--- src/rtl/text_cursor_writer.sv ---
// Converts received UART bytes into text-RAM write commands and tracks the cursor.
// Handles printable characters, CR/LF newlines, backspace and a full-screen clear sweep.
module text_cursor_writer #(
   parameter int         COL_W      = 5,
   parameter int         ROW_W      = 2,
   parameter logic [7:0] CLEAR_CHAR = 8'h20
) (
   input  logic             clk,
   input  logic             rst_n,
   input  logic [7:0]       rx_data,
   input  logic             rx_valid,
   input  logic             clear_req,
   output logic             wr_en,
   output logic [ROW_W-1:0] wr_row,
   output logic [COL_W-1:0] wr_col,
   output logic [7:0]       wr_data,
   output logic [ROW_W-1:0] cursor_row,
   output logic [COL_W-1:0] cursor_col,
   output logic             busy,
   output logic             overflow
);

   localparam int CELL_W = ROW_W + COL_W;
   localparam logic [COL_W-1:0]  COL_ONE  = COL_W'(1);
   localparam logic [ROW_W-1:0]  ROW_ONE  = ROW_W'(1);
   localparam logic [CELL_W-1:0] CELL_ONE = CELL_W'(1);

   typedef enum logic {IDLE, CLEAR} state_t;

   state_t            state;
   logic              pend_valid;
   logic [7:0]        pend_data;
   logic              last_was_cr;
   logic [CELL_W-1:0] sweep_cnt;

   logic       src_valid;
   logic [7:0] src_byte;
   logic       src_print;
   logic       start_clear;

   // A byte held over from a sweep takes priority over the live receiver byte.
   always_comb begin
      src_valid   = 1'b0;
      src_byte    = rx_data;
      if (state == IDLE) begin
         src_valid = pend_valid || rx_valid;
         src_byte  = pend_valid ? pend_data : rx_data;
      end
      src_print   = (src_byte >= 8'h20) && (src_byte <= 8'h7E);
      start_clear = (state == IDLE) && (clear_req || (src_valid && (src_byte == 8'h0C)));
   end

   always_ff @(posedge clk or negedge rst_n) begin
      if (!rst_n) begin
         state       <= IDLE;
         pend_valid  <= 1'b0;
         pend_data   <= '0;
         last_was_cr <= 1'b0;
         sweep_cnt   <= '0;
         wr_en       <= 1'b0;
         wr_row      <= '0;
         wr_col      <= '0;
         wr_data     <= '0;
         cursor_row  <= '0;
         cursor_col  <= '0;
         busy        <= 1'b0;
         overflow    <= 1'b0;
      end else begin
         wr_en    <= 1'b0;
         overflow <= 1'b0;
         case (state)
            IDLE: begin
               // An external clear keeps any held byte and parks the live one for after the sweep.
               if (clear_req) begin
                  if (rx_valid) begin
                     if (pend_valid) begin
                        overflow <= 1'b1;
                     end else begin
                        pend_valid <= 1'b1;
                        pend_data  <= rx_data;
                     end
                  end
               end else if (pend_valid) begin
                  pend_valid <= rx_valid;
                  if (rx_valid) begin
                     pend_data <= rx_data;
                  end
               end

               if (start_clear) begin
                  state     <= CLEAR;
                  busy      <= 1'b1;
                  wr_en     <= 1'b1;
                  wr_row    <= '0;
                  wr_col    <= '0;
                  wr_data   <= CLEAR_CHAR;
                  sweep_cnt <= CELL_ONE;
                  if (!clear_req) begin
                     last_was_cr <= 1'b0;
                  end
               end else if (src_valid) begin
                  if (src_print) begin
                     wr_en       <= 1'b1;
                     wr_row      <= cursor_row;
                     wr_col      <= cursor_col;
                     wr_data     <= src_byte;
                     cursor_col  <= cursor_col + COL_ONE;
                     last_was_cr <= 1'b0;
                     if (cursor_col == '1) begin
                        cursor_row <= cursor_row + ROW_ONE;
                     end
                  end else begin
                     case (src_byte)
                        8'h0D: begin
                           cursor_col  <= '0;
                           cursor_row  <= cursor_row + ROW_ONE;
                           last_was_cr <= 1'b1;
                        end
                        8'h0A: begin
                           if (!last_was_cr) begin
                              cursor_col <= '0;
                              cursor_row <= cursor_row + ROW_ONE;
                           end
                           last_was_cr <= 1'b0;
                        end
                        8'h08, 8'h7F: begin
                           // Backspace steps back across a row boundary but never past the home cell.
                           if (cursor_col != '0) begin
                              cursor_col <= cursor_col - COL_ONE;
                              wr_en      <= 1'b1;
                              wr_row     <= cursor_row;
                              wr_col     <= cursor_col - COL_ONE;
                              wr_data    <= CLEAR_CHAR;
                           end else if (cursor_row != '0) begin
                              cursor_row <= cursor_row - ROW_ONE;
                              cursor_col <= '1;
                              wr_en      <= 1'b1;
                              wr_row     <= cursor_row - ROW_ONE;
                              wr_col     <= '1;
                              wr_data    <= CLEAR_CHAR;
                           end
                           last_was_cr <= 1'b0;
                        end
                        default: begin
                        end
                     endcase
                  end
               end
            end

            CLEAR: begin
               // The counter wraps to zero once the last cell has been issued.
               if (sweep_cnt == '0) begin
                  state      <= IDLE;
                  busy       <= 1'b0;
                  cursor_row <= '0;
                  cursor_col <= '0;
               end else begin
                  wr_en             <= 1'b1;
                  {wr_row, wr_col}  <= sweep_cnt;
                  wr_data           <= CLEAR_CHAR;
                  sweep_cnt         <= sweep_cnt + CELL_ONE;
               end
               if (rx_valid) begin
                  if (pend_valid) begin
                     overflow <= 1'b1;
                  end else begin
                     pend_valid <= 1'b1;
                     pend_data  <= rx_data;
                  end
               end
            end

            default: state <= IDLE;
         endcase
      end
   end

endmodule

--- config.mk ---
export PLATFORM = asap7
export DESIGN_NAME = text_cursor_writer
export DESIGN_NICKNAME = d
export VERILOG_FILES = /design/src/rtl/text_cursor_writer.sv
export SDC_FILE = /design/constraint.sdc
export NUM_CORES = 1
export LEC_CHECK = 0
export ABC_AREA = 1
export BUFFER_PORTS_ARGS = -buffer_cell BUFx4_ASAP7_75t_R
export CORE_UTILIZATION = 61
export CORNER = WC
export DETAILED_ROUTE_END_ITERATION = 7
export HOLD_SLACK_MARGIN = 8.0
export PLACE_DENSITY = 0.83
export SYNTH_ARGS = -nofsm -noshare
export SYNTH_HDL_FRONTEND = slang
export SYNTH_SLANG_ARGS = --single-unit
--- constraint.sdc ---
# times in ps, capacitances in fF
create_clock -name clk -period 662 [get_ports clk]
set_input_delay 33.1 -clock clk [delete_from_list [all_inputs] [get_ports clk]]
set_output_delay 33.1 -clock clk [all_outputs]
set_load 1 [all_outputs]
Word-level counts from Yosys, hierarchy flattened
Cells that the tools add are included.

word-level totals
  latch bits = 0
  flip-flop bits (word level) = 43
  bits in writable memories = 0
  output and inout port bits = 25
  memories kept = 0
  memory bits (read-only) = 0

cells by class
  shifts and indexed selects = 0
  add/sub/neg operators = 5
  div/mod/pow operators = 0
  bitwise gates (word level) = 1
  magnitude comparators = 2
  muxes and demuxes = 77
  reductions and logical operators = 19
  equal/unequal tests = 23
  multiply operators = 0

operator list
  cell                                                                                 number
  8-bit 2-to-1 mux                                                                     13
  5-bit 2-to-1 mux                                                                     12
  8-bit by 4-bit equality test with 1-bit output, second input constant                4
  8-bit one-hot mux with 2 select lines                                                2
  2-bit 2-to-1 mux                                                                     14
  1-bit 2-to-1 mux                                                                     21
  5-bit one-hot mux with 2 select lines                                                2
  5-bit one-hot mux with 3 select lines                                                1
  7-bit 2-to-1 mux                                                                     2
  7-bit one-hot mux with 2 select lines                                                1
  4-bit inequality test, second input constant                                         3
  1-bit one-hot mux with 2 select lines                                                6
  2-bit inequality test, second input constant                                         5
  3-bit inequality test, second input constant                                         3
  8-bit by 7-bit equality test with 1-bit output, second input constant                1
  8-bit by 6-bit greater-or-equal comparator with 1-bit output, second input constant  1
  8-bit by 7-bit less-or-equal comparator with 1-bit output, second input constant     1
  2-bit one-hot mux with 2 select lines                                                2
  4-bit AND reduction                                                                  2
  8-bit AND reduction                                                                  1
  7-bit by 1-bit adder with 7-bit output, second input constant                        1
  7-bit logical NOT                                                                    1
  2-bit one-hot mux with 3 select lines                                                1
  2-bit AND reduction                                                                  3
  20 further kinds                                                                     24

Longest topological paths before layout
  depth in word-level cells = 9
  mapped depth = 16

Least setup slack after synthesis
No wires, ideal clock.

  kind = flip-flop to flip-flop
  start = reg pend_valid
  end = reg cursor_col[4]
  path slack = 79.6 ps
  cell stages (with the launch flop) = 14
  period minus slack after synthesis = 582.4 ps
  path buffers = 2
  library setup time = 37.1 ps
  data required time = 624.9 ps
  arrival = 545.3 ps
  path through = DFFASRHQNx1 -> BUFx6f -> NAND2x2 -> OAI21x1 -> AOI21x1 -> NOR2x1 -> NAND2x1 -> OAI21x1 -> AND2x4 -> NAND2x1 -> OAI21x1 -> OR2x2 -> BUFx6f -> OAI21x1

on the way
  longest elaborated chain between the ends = 9

ends and longest elaborated chain
  item                                                                                                                     line  source
  start, declared                                                                                                          31    logic pend_valid;
  start signal, assigned                                                                                                   84    pend_valid <= rx_valid;
  8-bit 2-to-1 mux                                                                                                         --
  8-bit 2-to-1 mux                                                                                                         45    if (state == IDLE) begin
  8-bit by 4-bit equality test with 1-bit output / 8-bit by 7-bit equality test with 1-bit output (equally long branches)  113   case (src_byte)
  2-bit OR reduction                                                                                                       113
  5-bit one-hot mux with 3 select lines                                                                                    113
  5-bit 2-to-1 mux                                                                                                         102   if (src_print) begin
  5-bit 2-to-1 mux                                                                                                         101   end else if (src_valid) begin
  5-bit 2-to-1 mux                                                                                                         90    if (start_clear) begin
  5-bit one-hot mux with 2 select lines                                                                                    71    case (state)
  end signal, assigned                                                                                                     107   cursor_col <= cursor_col + COL_ONE;
  end signal, assigned                                                                                                     129   cursor_col <= cursor_col - COL_ONE;
  end, declared                                                                                                            18    output logic [COL_W-1:0] cursor_col,

Parallel ways exist; a longest one is shown, timed or not. The select of a mux whose other input is x is not followed.
A chain may end at the register's enable or synchronous reset.

Worst setup path in the final report
  start = reg pend_valid
  end = reg wr_data[1]

on the way
  longest elaborated chain between the ends = 8

ends and longest elaborated chain
  item                                                                                        line     source
  8-bit 2-to-1 mux                                                                            --
  8-bit 2-to-1 mux                                                                            45
  8-bit by 6-bit greater-or-equal comparator with 1-bit output, or another cell as far along  49       src_print = (src_byte >= 8'h20) && (src_byte <= 8'h7E);
  1-bit logical AND (on tied branches)                                                        49, 50
  8-bit 2-to-1 mux / 1-bit logical OR (equally long branches)                                 102, 50
  8-bit 2-to-1 mux / 1-bit logical AND (equally long branches)                                101, 50
  8-bit 2-to-1 mux, or another cell as far along                                              90
  8-bit one-hot mux with 2 select lines / 4-bit AND reduction (equally long branches)         --
  end signal, assigned                                                                        106      wr_data <= src_byte;
  end, declared                                                                               16       output logic [7:0] wr_data,

Parallel ways exist; a longest one is shown, timed or not. The select of a mux whose other input is x is not followed.

==> run summary <==
Gp weighted congestion: 0.601
Worst Tran Pin Value: 198 ps
#FFs+latches synth: 42
Routed vias/inst: 6.45
Post-Route WL: 926 µm
Max Slew Vio Count: 0
Placed wire-length estimate: 745 µm
CORE AREA: 84.8 µm²
Count of final hold-check violations: 0
Sequential Area: 15.9 µm²
Cell mode on critical path: NAND2x1
Clk slew on worst S/H paths: 67 ps
Die area: 128 µm²
Slowest stage cell, crit path: DFFASRHQNx1
CTS tree: built
FFs w/ async S/R, synth: 100%
Total CTS buffers: 5
Clock Tree Buf Depth: 2
WL/cell: 1.60 µm
Tightest Hold Check Type: in -> async
Clock power share: 6.6%
Via count: 3734
Part of the cycle the worst path needs: 96.6%
Final core utilization: 71.0%
Die width: 11.3 µm
R2R cell count: 14
Final setup violation count: 0
Switch share: 50.5%
Share of cells above drive strength 1: 25.6%
Compound-Gate Fraction of Synth Area: 23.8%
Simple-gate share of the synthesized area: 32.7%
Die height: 11.3 µm
Pint: 0.218 mW
Clock Skews: 11.1 ps
Post-layout nets: 522
Max_slew headroom: 38.2%
CP required: 714 ps
Post-route ant nets: 0
First-pass GRT wire length: 1580 µm
Area of the multi-input gates: 31.8 µm²
Tmin final: 640 ps
Avg Cell Area, Syn: 0.122 µm²
Pin count of the biggest net entering global routing: 43
Pwr per Cell Area: 7340 nW/µm²
Worst EP arrival: 692 ps
Starting Density: 62.2%
Io pins: 37
Tot GR Track Use: 9.52%
Rows: 34
Total negative slack: 0 ps
Sequential fraction of the synthesis area: 30.2%
Hold WS: 14.6 ps
Layout Cells excl Fill: 579
Run status: finished clean
R2R Setup Slk: 22 ps
Adder-cell share of the synthesized area: 0.249%
Commonest non-fill, non-tap cell in the layout: NAND2x1
Post-synth cell types: 33
Placed instance count: 566
Drt pass-1 iters: 3
Sequential power share: 22.1%
Largest delay contributor family on the critical path: simple AND/OR/NAND/NOR gates
Vias in the first global route: 3576
Total gr overflow: 0
Maximum vdd drop: 2.68 mV
Most frequent cells in the layout: 69 x NAND2x1, 66 x INVx1, 53 x NOR2x1
Synth-to-Final Area Change: 14.1%
MaxCap Viol Count: 0
Top_reg_cell synth: DFFASRHQNx1
Xor/xnor share of the synthesized area: 3.65%
H-tree levels: 2
Clk root buf: BUFx2
Clock Latency Late Sink: 85 ps
Antenna fix cells: 0
Startpoint types: flop
Crit-path max FO: 27
Crit Path Class: reg -> reg
Psw: 0.223 mW
Worst path cell trace: BUFx5 > NAND2x1 > INVx1 > OAI21x1 > NAND2x1 > NAND2x2 > NOR2x1 > NAND2x1 > NAND3x1 > AND2x2 > AOI21x1 > BUFx8 > NAND2x1 > OAI21x1
Port bufs: 35
Overall Power: 0.442 mW
Worst path depth: 14
# fillers: 491
Critical Path Max Stage Delay: 106 ps
Syn Inst Count: 431
Netlist Area Pre-Place: 52.8 µm²
Buffer and inverter count on the worst path: 3
Combinational share of power: 71.4%
Unrepaired setup endpoints after global routing: false
CP Capture Type: flop
Sink Count: 42
Yosys warning count: 1
Max Clk Rate: 1560 MHz
Initial DRC Count: 50
P_leak: 615 nW
DRC errors left: 0
Main combinational cell family by area after synthesis: simple AND/OR/NAND/NOR gates
## final timing paths
path | start | endpoint
hold reg to reg | pend_data[5] | pend_data[5]
setup reg to reg | pend_valid | wr_data[1]
setup / recovery | pend_valid | wr_data[1]
min in group clk | rx_data[6] | pend_data[6]
hold / removal | rst_n | pend_data[7]
max in group asynchronous | rst_n | wr_col[3]
## through the flow
step,area (µm²),setup slack [ps]
2_1_floorplan,54.6,79.6
3_3_place_gp,59.0,39.6
3_5_place_dp,59.0,31.0
4_1_cts,60.0,14.1
5_1_grt,60.2,0.562
6_report,60.2,22.2
## registers in the layout, summed over array words and instances (netlist names)
register	count
overflow	1
state	1
last_was_cr	1
wr_data	7
cursor_col	5
cursor_row	2
sweep_cnt	7
pend_valid	1
busy	1
wr_col	5
wr_en	1
pend_data	8
wr_row	2
## cell families after synthesis
logic type               Yosys count
adder cells (fa/ha/maj)            1
AO/OA/AOI/OAI                    112
buffers and inverters             85
flip-flops                        42
other                              2
AND/OR/NAND/NOR                  177
XOR/XNOR                          12
## synthesized netlist by cell type (4+ instances only)
| cell | instances | share of area [%] |
|---|---|---|
| AOI21x1 | 19 | 4.2 |
| BUFx2 | 8 | 1.1 |
| AO32x1 | 9 | 2.0 |
| DFFASRHQNx1 | 42 | 30 |
| AO22x1 | 4 | 0.99 |
| NAND2x2 | 12 | 3.3 |
| XOR2x2 | 11 | 3.3 |
| AO21x1 | 14 | 2.3 |
| AND2x2 | 20 | 3.3 |
| BUFx3 | 4 | 0.66 |
| BUFx6f | 5 | 1.4 |
| INVx1 | 66 | 5.5 |
| NAND2x1 | 69 | 11 |
| NOR2x1 | 53 | 8.8 |
| NAND3x1 | 7 | 2.1 |
| OAI21x1 | 45 | 9.9 |
| OR3x1 | 4 | 0.66 |
| AND2x4 | 4 | 1.1 |
| OA21x2 | 18 | 3.5 |
| NOR2x2 | 4 | 1.1 |
## what timing repair did
item,in CTS,in global routing
endpoints found under the setup margin,0,15
setup buffers,0,1
hold buffers,4,0
endpoints found under the hold margin,43,0
## area by class of cell
class	instances	share of cell area [%]
Tie cell	43	3.13
Tap cell	68	3.29
Multi-Input combinational cell	302	52.9
Clock inverter	3	0.412
Clock buffer	5	0.606
Inverter	67	4.97
Sequential cell	42	26.5
Timing Repair Buffer	49	8.24
## metal layers
metal	GRT usage, %	vias to the layer above	wire length [µm]
M6	0	0	0
M3	19.1	204	457
M4	2.52	24	92
M7	0	-	0
M5	2.35	0	23
M1	-	1473	-
M2	22.6	2033	353
## worst min-delay path, stage by stage
cell and delay [ps]:
BUFx2 19, BUFx2 23, BUFx4 31, BUFx6f 53
## power by group through the flow
stage / registers [mW] / clock network, mW / logic [mW]
after floorplan: 0.0973 / 0 / 0.278
after global placement: 0.100 / 0 / 0.306
after detailed placement: 0.101 / 0 / 0.310
after CTS: 0.0992 / 0.0297 / 0.311
after global routing: 0.0986 / 0.0314 / 0.331
final: 0.0974 / 0.0290 / 0.315
No activity file was read; power rests on OpenSTA's default activity.
